**config.mk**
```make
export PLATFORM = asap7
export DESIGN_NAME = pwm_led_breather
export DESIGN_NICKNAME = d
export VERILOG_FILES = /design/src/rtl/pwm_led_pkg.sv /design/src/rtl/pwm_breath_channel.sv /design/src/rtl/pwm_led_breather.sv
export SDC_FILE = /design/constraint.sdc
export NUM_CORES = 1
export LEC_CHECK = 0
export CAP_MARGIN = 15
export CORE_MARGIN = 3
export CORE_UTILIZATION = 58
export CORNER = TC
export CTS_CLUSTER_SIZE = 28
export DETAILED_ROUTE_END_ITERATION = 10
export DONT_BUFFER_PORTS = 1
export PLACE_DENSITY_LB_ADDON = 0.08
export SYNTH_ARGS = -nofsm -noshare
export SYNTH_HDL_FRONTEND = slang
export SYNTH_HIERARCHICAL = 1
export SYNTH_MINIMUM_KEEP_SIZE = 0
export SYNTH_SLANG_ARGS = --single-unit
```
**constraint.sdc**
```tcl
# times in ps, capacitances in fF
create_clock -name clk -period 400 [get_ports clk]
set_clock_uncertainty 5 [all_clocks]
set_input_delay 60 -clock clk [delete_from_list [all_inputs] [get_ports clk]]
set_output_delay 60 -clock clk [all_outputs]
set_load 0.5 [all_outputs]
```
**src/rtl/pwm_led_pkg.sv**
```systemverilog
// rtl/pwm_led_pkg.sv - shared types and defaults for the LED breathing PWM block
package pwm_led_pkg;

  localparam int PWM_BITS_DEF = 8;
  localparam int NUM_LEDS_DEF = 4;

  typedef logic [PWM_BITS_DEF-1:0] duty_t;

  typedef enum logic {DIR_UP, DIR_DOWN} dir_t;

  // Channels are spread a quarter of the duty range apart.
  function automatic int initial_duty(input int i, input int bits = PWM_BITS_DEF);
    return i * (1 << (bits - 2));
  endfunction

endpackage

```
**src/rtl/pwm_breath_channel.sv**
```systemverilog
// rtl/pwm_breath_channel.sv - one LED channel: triangle duty ramp and registered PWM compare
module pwm_breath_channel
  import pwm_led_pkg::*;
#(
  parameter int PWM_BITS  = PWM_BITS_DEF,
  parameter int INIT_DUTY = 0
) (
  input  logic                clk,
  input  logic                rst,
  input  logic [PWM_BITS-1:0] pwm_cnt,
  input  logic                step,
  output logic                led
);

  localparam logic [PWM_BITS-1:0] MAX  = '1;
  localparam logic [PWM_BITS-1:0] ONE  = PWM_BITS'(1);
  localparam logic [PWM_BITS-1:0] INIT = PWM_BITS'(INIT_DUTY);

  logic [PWM_BITS-1:0] duty;
  dir_t                dir;

  // The step coincides with pwm_cnt wrapping, so a new duty is first
  // compared against count 0 and never changes inside a period.
  always_ff @(posedge clk) begin
    if (rst) begin
      duty <= INIT;
      dir  <= DIR_UP;
      led  <= 1'b0;
    end else begin
      led <= (pwm_cnt < duty);
      if (step) begin
        case (dir)
          DIR_UP: begin
            if (duty == MAX) begin
              duty <= MAX - ONE;
              dir  <= DIR_DOWN;
            end else begin
              duty <= duty + ONE;
            end
          end
          DIR_DOWN: begin
            if (duty == '0) begin
              duty <= ONE;
              dir  <= DIR_UP;
            end else begin
              duty <= duty - ONE;
            end
          end
        endcase
      end
    end
  end

endmodule

```
**src/rtl/pwm_led_breather.sv**
```systemverilog
// rtl/pwm_led_breather.sv - shared PWM timebase driving four phase-offset breathing LEDs
module pwm_led_breather
  import pwm_led_pkg::*;
#(
  parameter int PRESCALE = 1,
  parameter int PWM_BITS = PWM_BITS_DEF,
  parameter int STEP_DIV = 4,
  parameter int NUM_LEDS = NUM_LEDS_DEF
) (
  input  logic                clk,
  input  logic                rst,
  output logic [NUM_LEDS-1:0] led
);

  localparam int PS_W = (PRESCALE > 1) ? $clog2(PRESCALE) : 1;
  localparam int SD_W = (STEP_DIV > 1) ? $clog2(STEP_DIV) : 1;

  localparam logic [PS_W-1:0]     PS_LAST = PS_W'(PRESCALE - 1);
  localparam logic [SD_W-1:0]     SD_LAST = SD_W'(STEP_DIV - 1);
  localparam logic [PWM_BITS-1:0] MAX     = '1;

  logic [PS_W-1:0]     prescaler;
  logic [PWM_BITS-1:0] pwm_cnt;
  logic [SD_W-1:0]     period_cnt;
  logic                tick;
  logic                period_end;
  logic                step;

  assign tick       = (prescaler == PS_LAST);
  assign period_end = tick && (pwm_cnt == MAX);
  assign step       = period_end && (period_cnt == SD_LAST);

  always_ff @(posedge clk) begin
    if (rst) begin
      prescaler  <= '0;
      pwm_cnt    <= '0;
      period_cnt <= '0;
    end else begin
      prescaler <= tick ? '0 : prescaler + PS_W'(1);
      if (tick) begin
        pwm_cnt <= pwm_cnt + PWM_BITS'(1);
      end
      if (period_end) begin
        period_cnt <= (period_cnt == SD_LAST) ? '0 : period_cnt + SD_W'(1);
      end
    end
  end

  for (genvar i = 0; i < NUM_LEDS; i++) begin : g_ch
    pwm_breath_channel #(
      .PWM_BITS (PWM_BITS),
      .INIT_DUTY(initial_duty(i, PWM_BITS))
    ) u_ch (
      .clk    (clk),
      .rst    (rst),
      .pwm_cnt(pwm_cnt),
      .step   (step),
      .led    (led[i])
    );
  end

endmodule

```
**asap7_excerpts/config.mk**
```make
# Some lines of asap7/config.mk
# The design's config.mk overrides what is set with ?=.
export DONT_USE_CELLS          = *x1p*_ASAP7* *xp*_ASAP7*
export DONT_USE_CELLS          += SDF* ICG*
export MIN_ROUTING_LAYER       ?= M2
export MIN_CLK_ROUTING_LAYER   ?= M4
export MAX_ROUTING_LAYER       ?= M7
```
**asap7_excerpts/tech.lef**
```lef
# Some lines of asap7/lef/asap7_tech_1x_201209.lef
LAYER M1
  TYPE ROUTING ;
  DIRECTION VERTICAL ;
  PITCH 0.036 ;
  WIDTH 0.018 ;
END M1
LAYER M2
  TYPE ROUTING ;
  DIRECTION HORIZONTAL ;
  WIDTH 0.018 ;
  PITCH 0.045 0.036 ;
END M2
LAYER M3
  TYPE ROUTING ;
  DIRECTION VERTICAL ;
  PITCH 0.036 ;
  WIDTH 0.018 ;
END M3
LAYER M4
  TYPE ROUTING ;
  DIRECTION HORIZONTAL ;
  PITCH 0.048 ;
  WIDTH 0.024 ;
END M4
LAYER M5
  TYPE ROUTING ;
  DIRECTION VERTICAL ;
  PITCH 0.048 ;
  WIDTH 0.024 ;
END M5
LAYER M6
  TYPE ROUTING ;
  DIRECTION HORIZONTAL ;
  PITCH 0.064 ;
  WIDTH 0.032 ;
END M6
LAYER M7
  TYPE ROUTING ;
  DIRECTION VERTICAL ;
  PITCH 0.064 ;
  WIDTH 0.032 ;
  TYPE ROUTING ;
  DIRECTION VERTICAL ;
END M7
# Some lines of asap7/lef/asap7sc7p5t_28_R_1x_220121a.lef
SITE asap7sc7p5t
  CLASS CORE ;
  SIZE 0.054 BY 0.270 ;
END asap7sc7p5t
```
**asap7_excerpts/setRC.tcl**
```tcl
# Some lines of asap7/setRC.tcl
# kohm/um and fF/um, for estimates until the routed wires are extracted.
set_layer_rc -layer M2 -resistance 4.62311E-02 -capacitance 1.84542E-01
set_layer_rc -layer M3 -resistance 3.63251E-02 -capacitance 1.53955E-01
set_layer_rc -layer M4 -resistance 2.03083E-02 -capacitance 1.89434E-01
set_layer_rc -layer M5 -resistance 1.93005E-02 -capacitance 1.71593E-01
set_layer_rc -layer M6 -resistance 1.18619E-02 -capacitance 1.76146E-01
set_layer_rc -layer M7 -resistance 1.25311E-02 -capacitance 1.47030E-01
set_wire_rc -signal -resistance 3.23151E-02 -capacitance 1.73323E-01
set_wire_rc -clock -resistance 5.13971E-02 -capacitance 1.44549E-01
```
**asap7_excerpts/cells.lib**
```liberty
/* Parts of the Liberty data used for synthesis and timing (excerpt, values as in the source). It
   holds, for a selection of cell families, the type with the most instances after synthesis of run
   1. Some cells of the worst setup path after layout of run 1 are included. Delay tables are given
   for some arcs of that path, cut to the rows and columns near its slews and loads. Of an arc's
   conditions, only those that set its delay on the path are kept. Further tables are examples, with
   their first few index points only. Units and nominal conditions, the same in each file, are given
   once. Other cells, attributes and tables are omitted. */
/* asap7/lib/NLDM/asap7sc7p5t_INVBUF_RVT_TT_nldm_220122.lib.gz */
library (asap7sc7p5t_INVBUF_RVT_TT_nldm_211120) {
  delay_model : table_lookup;
  capacitive_load_unit (1,ff);
  leakage_power_unit : "1pW";
  time_unit : "1ps";
  voltage_unit : "1V";
  nom_temperature : 25;
  nom_voltage : 0.7;
  operating_conditions (PVT_0P7V_25C) {
    process : 1;
    temperature : 25;
    voltage : 0.7;
  }
  lu_table_template (delay_template_7x7_x1) {
    variable_1 : input_net_transition;
    variable_2 : total_output_net_capacitance;
  }
  cell (INVx1_ASAP7_75t_R) {
    area : 0.04374;
    leakage_power () {
      value : 51.1588;
    }
    pin (Y) {
      direction : output;
      function : "!A";
    }
    pin (A) {
      direction : input;
      capacitance : 0.619928;
    }
  }
  cell (INVx2_ASAP7_75t_R) {
    area : 0.05832;
    pin (Y) {
      direction : output;
      function : "!A";
      timing () {
        related_pin : "A";
        timing_sense : negative_unate;
        timing_type : combinational;
        cell_rise (delay_template_7x7_x1) {
          index_1 ("10, 20, 40");
          index_2 ("11.52, 23.04, 46.08");
          values ( \
            "28.3718, 51.0889, 96.5722", \
            "32.1129, 54.7735, 100.292", \
            "39.6002, 62.1793, 107.58" \
          );
        }
      }
    }
    pin (A) {
      direction : input;
      capacitance : 1.19281;
    }
  }
}
/* asap7/lib/NLDM/asap7sc7p5t_OA_RVT_TT_nldm_211120.lib.gz */
library (asap7sc7p5t_OA_RVT_TT_nldm_211120) {
  lu_table_template (delay_template_7x7_x1) {
    variable_1 : input_net_transition;
    variable_2 : total_output_net_capacitance;
  }
  power_lut_template (power_template_7x7_x1) {
    variable_1 : input_transition_time;
    variable_2 : total_output_net_capacitance;
  }
  cell (OA211x2_ASAP7_75t_R) {
    area : 0.11664;
    leakage_power () {
      value : 158.446;
    }
    pin (Y) {
      direction : output;
      function : "(A1 * B * C) + (A2 * B * C)";
      timing () {
        related_pin : "C";
        timing_sense : positive_unate;
        timing_type : combinational;
        when : "(A1 * A2 * B)";
        cell_fall (delay_template_7x7_x1) {
          index_1 ("10, 20");
          index_2 ("1.44, 2.88");
          values ( \
            "38.6479, 42.7264", \
            "42.104, 46.1781" \
          );
        }
      }
      internal_power () {
        related_pin : "C";
        when : "(!A1 * A2 * B)";
        rise_power (power_template_7x7_x1) {
          index_1 ("5, 10, 20");
          index_2 ("1.44, 2.88");
          values ( \
            "0.182451, 0.188444", \
            "0.18054, 0.186668", \
            "0.179179, 0.184837" \
          );
        }
      }
    }
    pin (A1) {
      direction : input;
      capacitance : 0.488092;
    }
    pin (A2) {
      direction : input;
      capacitance : 0.516908;
    }
    pin (B) {
      direction : input;
      capacitance : 0.393812;
    }
    pin (C) {
      direction : input;
      capacitance : 0.404454;
    }
  }
}
/* asap7/lib/NLDM/asap7sc7p5t_SEQ_RVT_TT_nldm_220123.lib */
library (asap7sc7p5t_SEQ_RVT_TT_nldm_220123) {
  power_lut_template (passive_power_template_7x1) {
    variable_1 : input_transition_time;
  }
  cell (DFFHQNx1_ASAP7_75t_R) {
    area : 0.2916;
    leakage_power () {
      value : 229.737;
    }
    pin (QN) {
      direction : output;
      function : "IQN";
    }
    pin (CLK) {
      direction : input;
      capacitance : 0.474736;
      internal_power () {
        when : "(!D * !QN)";
        fall_power (passive_power_template_7x1) {
          index_1 ("5, 10, 20");
          values ( \
            "0.573837, 0.570405, 0.564506" \
          );
        }
      }
    }
    pin (D) {
      direction : input;
      capacitance : 0.558822;
    }
    ff (IQN,IQNN) {
      clocked_on : "CLK";
      next_state : "!D";
    }
  }
}
/* asap7/lib/NLDM/asap7sc7p5t_SIMPLE_RVT_TT_nldm_211120.lib.gz */
library (asap7sc7p5t_SIMPLE_RVT_TT_nldm_211120) {
  lu_table_template (delay_template_7x7_x1) {
    variable_1 : input_net_transition;
    variable_2 : total_output_net_capacitance;
  }
  cell (NAND2x1_ASAP7_75t_R) {
    area : 0.08748;
    leakage_power () {
      value : 91.2355;
    }
    pin (Y) {
      direction : output;
      function : "(!A) + (!B)";
    }
    pin (A) {
      direction : input;
      capacitance : 0.990183;
    }
    pin (B) {
      direction : input;
      capacitance : 0.990331;
    }
  }
  cell (NOR2x1_ASAP7_75t_R) {
    area : 0.08748;
    pin (Y) {
      direction : output;
      function : "(!A * !B)";
      timing () {
        related_pin : "B";
        timing_sense : negative_unate;
        timing_type : combinational;
        cell_rise (delay_template_7x7_x1) {
          index_1 ("5, 10, 20, 40");
          index_2 ("0.72, 1.44, 2.88");
          values ( \
            "8.21993, 11.1629, 16.8677", \
            "9.71345, 12.7294, 18.3724", \
            "12.2779, 15.8252, 21.623", \
            "15.6756, 20.4139, 27.8606" \
          );
        }
      }
    }
    pin (A) {
      direction : input;
      capacitance : 1.00136;
    }
    pin (B) {
      direction : input;
      capacitance : 1.01718;
    }
  }
  cell (OR4x1_ASAP7_75t_R) {
    area : 0.10206;
    pin (Y) {
      direction : output;
      function : "(A) + (B) + (C) + (D)";
      timing () {
        related_pin : "A";
        timing_sense : positive_unate;
        timing_type : combinational;
        cell_fall (delay_template_7x7_x1) {
          index_1 ("40, 80");
          index_2 ("0.72, 1.44");
          values ( \
            "40.6072, 44.657", \
            "49.3428, 53.5045" \
          );
        }
      }
    }
    pin (A) {
      direction : input;
      capacitance : 0.596175;
    }
    pin (B) {
      direction : input;
      capacitance : 0.551855;
    }
    pin (C) {
      direction : input;
      capacitance : 0.547777;
    }
    pin (D) {
      direction : input;
      capacitance : 0.567232;
    }
  }
}
```
==> After elaboration in Yosys (flattened, before gate mapping) <==
Index checks and enable logic that the tools add are counted.
{ "totals": {"ff_bits": 51, "out_inout_bits": 4, "word_cells": 73} }
{ "classes": {"bitwise_logic": 5, "n_addsub": 11, "mux": 25, "n_lt_le_gt_ge": 4, "n_eq_ne": 6, "reduce_logical": 7} }
{ "op_table": {"columns": ["cell", "n"], "rows": [
  ["$mux 8", 8],
  ["$pmux 8 s2", 4],
  ["$add 8x1->8 const B", 5],
  ["$eq 8x8->1 const B", 5],
  ["$logic_not 8->1", 4],
  ["$lt 8x8->1", 4],
  ["$sub 8x1->8 const B", 4],
  ["$mux 1", 8],
  ["$pmux 1 s2", 4],
  ["$not 1->1", 5],
  ["$add 2x1->2 const B", 1],
  ["$eq 2x2->1 const B", 1],
  ["$logic_and 1x1->1", 2],
  ["$mux 2", 1],
  ["$reduce_or 2->1", 1],
  ["$add 1x1->1 const B", 1]
]} }

==> Depth between registers and ports, before layout <==
Gate-level depths: netlist of run 1.
{ "depth": {"depth_word": 3, "mapped_depth": 9} }

==> Modules after synthesis <==
Netlist of run 1, hierarchy kept.
{ "modules_own_cells": {"columns": ["mod", "instances", "area_per_inst_um2", "seq_area_each_um2", "cells_per_inst"], "rows": [
  ["pwm_breath_channel (g_ch[2].u_ch)", 1, 12.597, 2.916, 102],
  ["pwm_breath_channel (g_ch[0].u_ch)", 1, 12.378, 2.916, 99],
  ["pwm_breath_channel (g_ch[1].u_ch)", 1, 12.349, 2.916, 97],
  ["pwm_breath_channel (g_ch[3].u_ch)", 1, 12.335, 2.916, 98],
  ["pwm_led_breather", 1, 7.071, 3.208, 54]
]} }

==> Worst setup path before layout of run 1 <==
No wires, ideal clock.
{ "synth_timing": {"path_type": "reg-to-reg", "startpoint": "register pwm_cnt[5]", "endpoint": "register g_ch[3].u_ch.dir", "t_arrival_ps": 407.7, "synth_period_minus_slack_ps": 433.0, "path_slack_ps": -33.0, "setup_time_ps": 20.3, "stages_incl_launch_ff": 10, "n_path_buf": 1, "path_cell_list": "DFFHQNx1 OR4x1 OR5x1 OR3x1 INVx1 BUFx2 INVx1 OR4x1 OA211x2 NOR2x1"} }
{ "synth_between": {"elab_chain_cells": 3} }
{ "synth_rtl": {"columns": ["element", "line_no", "source"], "rows": [
  ["from (decl)", "pwm_led_breather.sv:23", "logic [PWM_BITS-1:0] pwm_cnt;"],
  ["from (signal assigned)", "pwm_led_breather.sv:41", "pwm_cnt <= pwm_cnt + PWM_BITS'(1);"],
  ["$eq 8x8->1", "pwm_led_breather.sv:30", "assign period_end = tick && (pwm_cnt == MAX);"],
  ["$logic_and 1x1->1", "pwm_led_breather.sv:30", null],
  ["$logic_and 1x1->1", "pwm_led_breather.sv:31", "assign step = period_end && (period_cnt == SD_LAST);"],
  ["net step", "pwm_led_breather.sv:27", "logic step;"],
  ["to (signal assigned)", "pwm_breath_channel.sv:27", "dir <= DIR_UP;"],
  ["to (signal assigned)", "pwm_breath_channel.sv:36", "dir <= DIR_DOWN;"],
  ["to (signal assigned)", "pwm_breath_channel.sv:44", "dir <= DIR_UP;"],
  ["to (decl)", "pwm_breath_channel.sv:20", "dir_t dir;"]
]} }
The timed path passes the listed nets, and every way through them passes these cells.
A chain may end at the register's enable or synchronous reset.

==> Worst setup path in the final report of run 1 <==
Ends and elaborated chain as after synthesis.

==> Use of the excerpt's cells after synthesis of run 1 <==
{ "synth_cells_by_type": {"columns": ["lib_cell", "n", "total_area_um2"], "rows": [
  ["DFFHQNx1", 51, 14.872],
  ["INVx1", 43, 1.881],
  ["OA211x2", 34, 3.966],
  ["NAND2x1", 28, 2.449],
  ["OR4x1", 11, 1.123],
  ["NOR2x1", 8, 0.700],
  ["types not in the excerpt (33)", 275, 31.741],
  ["total", 450, 56.731]
]} }

==> Cell delays on the worst setup path of the routed design of run 1 <==
Loads are pin plus wire capacitance. Wire resistance can move a delay away from a plain table lookup.
{ "layout_launch": {"path_type": "reg-to-reg", "launch_clock_arrival_ps": 55.6} }
{ "layout_arcs": {"columns": ["lib_cell", "arc", "edge_in_out", "wire_delay_in_ps", "in_slew_ps", "load_cap_fF", "arc_delay_ps", "t_out_ps"], "rows": [
  ["DFFHQNx1", "CLK to QN", "rise to fall", 0.0, 43.2, 4.02, 74.8, 130.4],
  ["OR4x1", "C to Y", "fall to fall", 0.6, 44.1, 0.80, 44.0, 175.0],
  ["OR5x1", "E to Y", "fall to fall", 0.1, 14.7, 3.36, 61.1, 236.2],
  ["OR3x1", "C to Y", "fall to fall", 0.1, 35.7, 1.21, 36.5, 272.8],
  ["INVx2", "A to Y", "fall to rise", 0.0, 15.8, 12.66, 32.0, 304.8],
  ["INVx2", "A to Y", "rise to fall", 1.0, 60.9, 7.79, 32.5, 338.4],
  ["OR4x1", "A to Y", "fall to fall", 0.7, 41.3, 0.43, 39.3, 378.4],
  ["OA211x2", "C to Y", "fall to fall", 0.0, 13.1, 1.10, 38.7, 417.1],
  ["NOR2x1", "B to Y", "fall to rise", 0.1, 14.3, 0.70, 10.7, 427.9]
]} }
{ "layout_path_end": {"t_arrival_ps": 427.9, "required_ps": 439.2, "path_slack_ps": 11.3} }

==> results of run 1 <==
-- through the flow --
stage / utilization (%) / worst slack (ps)
finish: 61.6 / 11.3
global route: 61.6 / 0.685
CTS: 61.6 / 11.9
detailed placement: 61.0 / 17.1
global placement: 61.0 / 23.1
floorplan: - / 7.34
-- area by class of cell --
cell class / count / area [um2]
tie: 1 / 0.0437
multi-input combinational: 317 / 36.6
clock buffer: 6 / 0.437
sequential: 51 / 14.9
timing repair buffer: 16 / 1.37
inverter: 43 / 1.91
fill: 482 / 35.6
tap: 70 / 2.04
-- power by group --
group          leakage [uW]  internal, uW  switching [uW]
Combinational        0.0481          9.44            9.25
Clock              0.000409          15.4            46.4
Sequential           0.0112           152            3.60
-- Yosys cell counts --
| cell | count |
|---|---|
| AOI211x1 | 8 |
| AND2x4 | 1 |
| AOI21x1 | 22 |
| XNOR2x1 | 1 |
| AND2x2 | 15 |
| AND5x1 | 4 |
| OR5x1 | 9 |
| OA22x2 | 1 |
| NAND2x1 | 28 |
| NOR3x1 | 2 |
| NOR2x1 | 8 |
| INVx1 | 43 |
| DFFHQNx1 | 51 |
| OA21x2 | 11 |
| BUFx6f | 7 |
| MAJx2 | 6 |
| OA222x2 | 4 |
| AO22x1 | 7 |
| OAI22x1 | 3 |
| OR4x1 | 11 |
| TIELOx1 | 1 |
| OR3x1 | 12 |
| AND4x1 | 9 |
| OA211x2 | 34 |
| OR3x2 | 1 |
| BUFx4f | 1 |
| AO21x1 | 18 |
| BUFx3 | 2 |
| OAI21x1 | 20 |
| AO32x1 | 12 |
| AND3x2 | 1 |
| AND3x1 | 13 |
| OR2x2 | 16 |
| BUFx2 | 28 |
| XNOR2x2 | 14 |
| XOR2x2 | 11 |
| AO221x1 | 4 |
| OA31x2 | 8 |
| NAND2x2 | 3 |
-- sequential cells by signal, summed over array words and instances (netlist names) --
| name | count |
|---|---|
| pwm_cnt | 8 |
| prescaler | 1 |
| g_ch.u_ch/duty | 32 |
| g_ch.u_ch/dir | 4 |
| g_ch.u_ch/led | 4 |
| period_cnt | 2 |
-- kinds of logic (layout without fill, tap and decap cells) --
family / count (synthesis) / count (layout) / share of synthesized area, %
AOI/OAI and AO/OA: 152 / 152 / 33.3
buffers and inverters: 81 / 65 / 9.23
other: 1 / 1 / 0.0771
and+or+nand+nor: 133 / 133 / 22.4
DFF: 51 / 51 / 26.2
adders and majority gates: 6 / 6 / 1.39
xor gates and xnor gates: 26 / 26 / 7.38
-- worst max path at each step --
stage	to	slack, ps	depth (start not counted)
2_1_floorplan	g_ch[3].u_ch/dir$_SDFFE_PP0P_	7	9
3_3_place_gp	g_ch[3].u_ch/dir$_SDFFE_PP0P_	23	8
3_5_place_dp	g_ch[3].u_ch/dir$_SDFFE_PP0P_	17	8
4_1_cts	g_ch[3].u_ch/dir$_SDFFE_PP0P_	12	8
5_1_grt	g_ch[3].u_ch/dir$_SDFFE_PP0P_	0.7	8
6_report	g_ch[3].u_ch/dir$_SDFFE_PP0P_	11	8
-- layer usage --
layer | GRT usage [%] | vias up | wire length (um)
M5 | 0.479 | 0 | 5
M1 | - | 1603 | -
M7 | 0 | - | 0
M2 | 11.2 | 2193 | 416
M4 | 0.958 | 6 | 68
M6 | 0 | 0 | 0
M3 | 9.25 | 185 | 486
==> results by group, run 1 <==
Critical path
  • R2R Path End: g_ch[3].u_ch/dir$_SDFFE_PP0P_
  • Sum of buffers and inverters on the critical path: 2
  • Worst Setup Path Type: reg -> reg
  • Worst Reg-to-Reg Cells: 8
  • Largest delay contributor family on the critical path: simple AND/OR/NAND/NOR gates
  • Setup crit start: pwm_cnt[5]$_SDFFE_PP0N_
  • Worst EP arrival: 428 ps
  • Crit path max fanout: 13
  • Worst Path Required: 439 ps
  • Setup crit end kind: flip-flop
  • CP max stage cell: DFFHQNx1
  • Worst stage delay on the critical path: 75 ps
  • RR Startpoint: pwm_cnt[5]$_SDFFE_PP0N_
  • Worst Setup Start Kind: flip-flop
  • Register-to-Register Setup Slack: 11 ps
  • Critical Path, Cell by Cell: OR4x1, OR5x1, OR3x1, INVx2, INVx2, OR4x1, OA211x2, NOR2x1

Layout
  • Most common cell after layout, fill and taps aside: DFFHQNx1
  • Area Overhead vs Synth: 0.925%
  • Final Non-Filler Cells: 504
  • Share of layout cells above drive strength 1: 34.6%
  • Fin nets: 437
  • Commonest non-fill, non-tap cells in the layout: DFFHQNx1, INVx1, OA211x2, NAND2x1, AOI21x1
  • Diodes inserted: 0
  • Fin area: 57.3 um2

Routing
  • Antenna Nets Post-Route: 0
  • DR WL/cell: 1.94 um
  • DR vias: 3987
  • Post-route DRC: 0
  • Initial drt markers: 114
  • Drt pass-1 iters: 4
  • DR vias/cell: 7.91
  • Post-Route WL: 977 um

Place
  • Dpl cell area: 56.7 um2
  • Port Buffer Count: 0
  • Routability Congestion: 0.513
  • Placed cell count: 496
  • DP HPWL: 670 um

STA
  • Fmax: 2570 MHz
  • Setup_tns: 0 ps
  • Tmin final: 389 ps
  • RSZ-0062 raised after global routing: false
  • Worst slew pin tran: 134 ps
  • Tcrit/Tclk final: 97.2%
  • Pins Over Slew Limit: 0
  • Slew HR: 58.2%
  • Hold slack: 3.96 ps
  • Endpoints failing setup: 0
  • Hold Violations, Final: 0

Pwr
  • Maximum vdd drop: 2.53 mV
  • Overall power: 236 uW
  • Leakage power: 0.0597 uW
  • PD cells: 4120 nW/um2

Hold path
  • Worst Hold Depth: 2
  • Hold Startpoint: rst
  • Worst hold endpoint: g_ch[0].u_ch/duty[6]$_SDFFE_PP0P_
  • Min-delay worst type: in -> reg

Die
  • Die area: 252 um2
  • Cell Rows: 35
  • I/O pin count: 6
  • Initial Util: 61.1%
  • Chip height: 15.9 um
  • Die Span X: 15.9 um
  • Core Footprint: 92.9 um2

Clocking
  • Post-CTS Setup Bufs: 0
  • # resized after CTS: 0
  • Clk sink count: 51
  • Total CTS buffers: 5
  • TritonCTS clock tree: done
  • Clk root buf: BUFx2
  • Worst-path clk slew: 43 ps
  • Clock Latency Late Sink: 58 ps
  • CTS max path bufs: 2
  • Clock H-tree levels: 2
  • Cts hold-fix bufs: 2

Synth
  • Top post-synthesis cells by area: DFFHQNx1, OA211x2, AOI21x1, NAND2x1, OAI21x1
  • #FFs+latches synth: 51
  • Mean post-synth cell area: 0.126 um2
  • Synth warn: 36
  • Synth Cell Area: 56.7 um2
  • Synth top area share: 26.2%
  • Syn Nets: 452
  • Post-synth cell types: 39
  • Register area share after synthesis: 26.2%
  • Post-Synthesis Cells: 450
  • Post-synth top area cell: DFFHQNx1

Flow run
  • Max_cap viols: 0

Global route
  • Gr ovfl total: 0
  • Largest net degree at the start of global routing: 17
  • First-pass GRT wire length: 1590 um
  • Total GRT Usage: 4.56%
  • Vias in the first global route: 3448

Outcome
  • Status: finished, final reports clean
(Power assumes the default switching activity.)
==> run 2, diff against run 1 <==
CORE_UTILIZATION = 64   (was 58)
clock period = 360 ps   (was 400 ps; I/O delays follow)
==> results by group, run 2 (synthesized netlist as in run 1, its figures left out) <==
Die
  • Core Footprint: 83.2 um2
  • Die area: 238 um2
  • Initial Util: 68.2%
  • Die Span X: 15.4 um
  • I/O pin count: 6
  • Cell Rows: 33
  • Chip height: 15.4 um

Clocking
  • Clk sink count: 51
  • Clk root buf: BUFx2
  • Total CTS buffers: 5
  • Worst-path clk slew: 50 ps
  • # resized after CTS: 0
  • TritonCTS clock tree: done
  • CTS max path bufs: 2
  • Clock Latency Late Sink: 59 ps
  • Cts hold-fix bufs: 1
  • Clock H-tree levels: 2
  • Post-CTS Setup Bufs: 0

STA
  • Worst slew pin tran: 135 ps
  • Hold Violations, Final: 0
  • Tmin final: 340 ps
  • Slew HR: 57.7%
  • Fmax: 2940 MHz
  • Worst setup margin: 19.6 ps
  • Setup_tns: 0 ps
  • Tcrit/Tclk final: 94.5%
  • Pins Over Slew Limit: 0
  • RSZ-0062 raised after global routing: false
  • Hold slack: 5.96 ps
  • Endpoints failing setup: 0

Global route
  • Total GRT Usage: 4.71%
  • First-pass GRT wire length: 1600 um
  • Largest net degree at the start of global routing: 17
  • Grt M3 use: 9.62%
  • Gr ovfl total: 0
  • Gr busiest metal: M2
  • Grt M4 use: 0.840%
  • M2 track demand over resource: 11.4%
  • Vias in the first global route: 3575

Critical path
  • Crit path max fanout: 11
  • RR Startpoint: pwm_cnt[6]$_SDFFE_PP0N_
  • Worst stage delay on the critical path: 62 ps
  • R2R Path End: g_ch[1].u_ch/dir$_SDFFE_PP0P_
  • Setup crit start: pwm_cnt[6]$_SDFFE_PP0N_
  • CP Depth: 8
  • Worst Path Required: 399 ps
  • CP max stage cell: DFFHQNx1
  • Worst Setup Start Kind: flip-flop
  • Critical Path, Cell by Cell: OR4x1, OR5x1, OR3x1, INVx3, INVx2, OR5x1, OA211x2, NOR2x1
  • Sum of buffers and inverters on the critical path: 2
  • Worst Reg-to-Reg Cells: 8
  • Worst EP arrival: 379 ps
  • Crit path capture: g_ch[1].u_ch/dir$_SDFFE_PP0P_
  • Most frequent CP cell: OR5x1
  • Register-to-Register Setup Slack: 20 ps
  • Worst Setup Path Type: reg -> reg
  • Setup crit end kind: flip-flop
  • Largest delay contributor family on the critical path: simple AND/OR/NAND/NOR gates

Pwr
  • Maximum vdd drop: 2.11 mV
  • PD cells: 4790 nW/um2
  • Overall power: 280 uW
  • Leakage power: 0.0629 uW

Place
  • Port Buffer Count: 0
  • DP Worst Slack: 30.0 ps
  • Placed cell count: 503
  • DP HPWL: 687 um
  • Routability Congestion: 0.510

Layout
  • Commonest non-fill, non-tap cells in the layout: DFFHQNx1, INVx1, OA211x2, NAND2x1, BUFx3
  • Final Non-Filler Cells: 512
  • Largest register by flop count: g_ch.u_ch/duty
  • Fin nets: 447
  • Area Overhead vs Synth: 3.08%
  • Diodes inserted: 0
  • # fillers: 449
  • Biggest regs: g_ch.u_ch/duty (32), pwm_cnt (8)
  • Share of layout cells above drive strength 1: 36.8%
  • Multi-input gate area: 36.6 um2
  • Most common cell after layout, fill and taps aside: DFFHQNx1
  • Register area: 14.9 um2
  • Max reg flops: 32

Routing
  • M4 WL post-DR: 73 um
  • Initial drt markers: 87
  • M3 WL post-DR: 498 um
  • DR WL/cell: 1.88 um
  • Routed length on M2: 383 um
  • Antenna Nets Post-Route: 0
  • Post-Route WL: 962 um
  • DR vias: 4063
  • Drt pass-1 iters: 4
  • DR vias/cell: 7.94
  • Post-route DRC: 0

Flow run
  • Max_cap viols: 0

Outcome
  • Status: finished, final reports clean

Hold path
  • Min-delay worst type: in -> reg
==> run 2: changes by cell type in the layout (fill, tap and decap cells not counted) <==
cell	previous run	this run
INVx1	41	39
INVx2	2	1
BUFx2	8	6
INVx5	0	2
BUFx10	0	1
INVx3	0	2
BUFx3	14	25
INVx6	0	1
==> run 2: area by class of cell <==
type / instances / share of cell area, %
inverter: 43 / 3.52
tie: 1 / 0.0748
sequential: 51 / 25.4
clock buffer: 6 / 0.972
multi-input combinational: 317 / 62.6
timing repair buffer: 26 / 3.86
clock inverter: 2 / 0.299
tap: 66 / 3.29
==> run 2: through the flow <==
stage / utilization, % / instance area, um2
after floorplan: - / 57.0
after global placement: 69.3 / 57.7
after detailed placement: 69.3 / 57.7
after CTS: 70.3 / 58.5
after global routing: 70.3 / 58.5
final: 70.3 / 58.5
==> run 2: where the power goes <==
group	internal [uW]	switching (uW)	total, uW
Clock	29.1	57.6	86.7
Combinational	10.4	10.4	20.8
Sequential	169	4.03	173
Total	208	72.1	280
==> run 2: how the worst min path moves through the flow <==
stage | cells after the start | startpoint | slack, ps | endpoint
detailed placement | 1 | rst | 48 | g_ch[0].u_ch/dir$_SDFFE_PP0P_
global placement | 1 | rst | 48 | g_ch[2].u_ch/dir$_SDFFE_PP0P_
global route | 2 | rst | 4 | g_ch[3].u_ch/duty[6]$_SDFFE_PP1P_
finish | 2 | rst | 6 | g_ch[3].u_ch/duty[6]$_SDFFE_PP1P_
CTS | 2 | rst | 4 | g_ch[3].u_ch/duty[6]$_SDFFE_PP1P_
floorplan | 1 | rst | 44 | g_ch[0].u_ch/dir$_SDFFE_PP0P_
==> run 2: routing by layer <==
metal	share of wire, %	up-vias
M5	0.73	0
M7	0	-
M1	-	1625
M4	7.6	7
M2	40	2245
M3	52	186
M6	0	0
==> run 3, diff against run 2 <==
PLACE_DENSITY_LB_ADDON = 0.12   (was 0.08)
==> results by group, run 3 (synthesized netlist as in run 1, its figures left out) <==
Critical path
  • Worst stage delay on the critical path: 61 ps
  • CP max stage cell: DFFHQNx1
  • Sum of buffers and inverters on the critical path: 2
  • Worst Setup Path Type: reg -> reg
  • Worst EP arrival: 393 ps
  • Crit path max fanout: 11
  • Worst Setup Start Kind: flip-flop
  • Worst Path Required: 414 ps
  • Critical Path, Cell by Cell: OR4x1, OR5x1, OR3x1, INVx3, BUFx3, AND3x1, NOR2x1, OA211x2
  • Largest delay contributor family on the critical path: simple AND/OR/NAND/NOR gates
  • Setup crit end kind: flip-flop

Place
  • Placed cell count: 506
  • Port Buffer Count: 0
  • Routability Congestion: 0.531
  • DP HPWL: 704 um

Layout
  • Final design utilization: 70.3%
  • Max reg flops: 32
  • Diodes inserted: 0
  • Commonest non-fill, non-tap cells in the layout: DFFHQNx1, INVx1, OA211x2, NAND2x1, BUFx3
  • Fin nets: 451
  • Final Non-Filler Cells: 514
  • Share of layout cells above drive strength 1: 37.1%
  • Most common cell after layout, fill and taps aside: DFFHQNx1
  • Biggest regs: g_ch.u_ch/duty (32), pwm_cnt (8)
  • Area Overhead vs Synth: 3.13%
  • # fillers: 458
  • Largest register by flop count: g_ch.u_ch/duty
  • Register area: 14.9 um2
  • Multi-input gate area: 36.6 um2

STA
  • Setup_tns: 0 ps
  • Tcrit/Tclk final: 94.2%
  • Slew HR: 57.8%
  • Endpoints failing setup: 0
  • Tmin final: 339 ps
  • Fmax: 2950 MHz
  • RSZ-0062 raised after global routing: false
  • Hold Violations, Final: 0
  • Pins Over Slew Limit: 0
  • Worst slew pin tran: 135 ps

Flow run
  • Max_cap viols: 0

Pwr
  • Leakage power: 0.0631 uW
  • Maximum vdd drop: 2.30 mV
  • PD cells: 4470 nW/um2

Outcome
  • Status: finished, final reports clean

Hold path
  • Min-delay worst type: in -> reg

Clocking
  • # resized after CTS: 0
  • Clk root buf: BUFx2
  • Clock H-tree levels: 2
  • Clock Latency Late Sink: 56 ps
  • Post-CTS Setup Bufs: 0
  • Clk sink count: 51
  • Total CTS buffers: 5
  • Worst-path clk slew: 43 ps
  • CTS max path bufs: 2
  • TritonCTS clock tree: done

Die
  • Die Span X: 15.4 um
  • Initial Util: 68.2%
  • Die area: 238 um2
  • I/O pin count: 6
  • Core Footprint: 83.2 um2
  • Cell Rows: 33
  • Chip height: 15.4 um

Routing
  • DR WL/cell: 1.92 um
  • DR vias: 4085
  • Post-Route WL: 985 um
  • Drt pass-1 iters: 4
  • DR vias/cell: 7.95
  • Antenna Nets Post-Route: 0
  • Initial drt markers: 95
  • Post-route DRC: 0

Global route
  • Largest net degree at the start of global routing: 17
  • First-pass GRT wire length: 1660 um
  • Vias in the first global route: 3629
  • Gr ovfl total: 0
  • Total GRT Usage: 4.90%
## run 3: cell types whose count changed in the layout (fill, tap and decap cells not counted), sizes merged
cell,change
BUF,+4
INV,-2
## run 3: per-stage QoR
stage	area (um2)	worst slack [ps]	power [uW]	hold WS (ps)
floorplan	57.0	-4.58	198	43.7
global placement	57.9	26.7	200	48.8
detailed placement	57.9	23.4	200	49.1
CTS	58.5	20.2	263	0.643
global route	58.5	12.1	268	2.31
finish	58.5	21.0	262	3.60
## run 3: report_power, final
part / total (uW) / internal, uW / switching, uW
Clock: 67.8 / 17.1 / 50.7
Combinational: 21.1 / 10.5 / 10.5
Sequential: 173 / 169 / 4.10
Total: 262 / 196 / 65.3
## run 3: routing by layer
layer	vias up	track usage (%)	routed length (um)
M4	9	1.00	72
M2	2282	11.9	402
M3	163	9.93	504
M6	0	0	0
M7	-	0	0
M5	0	0.542	6
M1	1631	-	-
## run 3: final cells by class
cell class	instances	area share, %
Tie cell	1	0.0748
Tap cell	66	3.29
Timing Repair Buffer	30	4.44
Inverter	43	3.51
Sequential cell	51	25.4
Clock buffer	6	0.748
Multi-Input combinational cell	317	62.5
## run 3: final timing paths
check,from,endpoint,slack [ps],cells past startpoint
setup / recovery,pwm_cnt[4]$_SDFFE_PP0N_,g_ch[2].u_ch/duty[6]$_SDFFE_PP0P_,21,8
hold / removal,rst,g_ch[2].u_ch/duty[5]$_SDFFE_PP0P_,4,2
setup reg to reg,pwm_cnt[4]$_SDFFE_PP0N_,g_ch[2].u_ch/duty[6]$_SDFFE_PP0P_,21,8
hold reg to reg,g_ch[3].u_ch/duty[6]$_SDFFE_PP1P_,g_ch[3].u_ch/duty[7]$_SDFFE_PP1P_,61,1
## run 3: what timing repair did
item	4_1_cts	5_1_grt
endpoints found under the hold margin	9	0
hold buffers	2	0
endpoints found under the setup margin	0	0
## run 3: worst register-to-register path: cells and delay by family, from the launching register on
family                 cells  stage delay, ps
and+or+nand+nor            5             168
AOI/OAI and AO/OA          1              35
DFF                        1              61
buffers and inverters      2              73
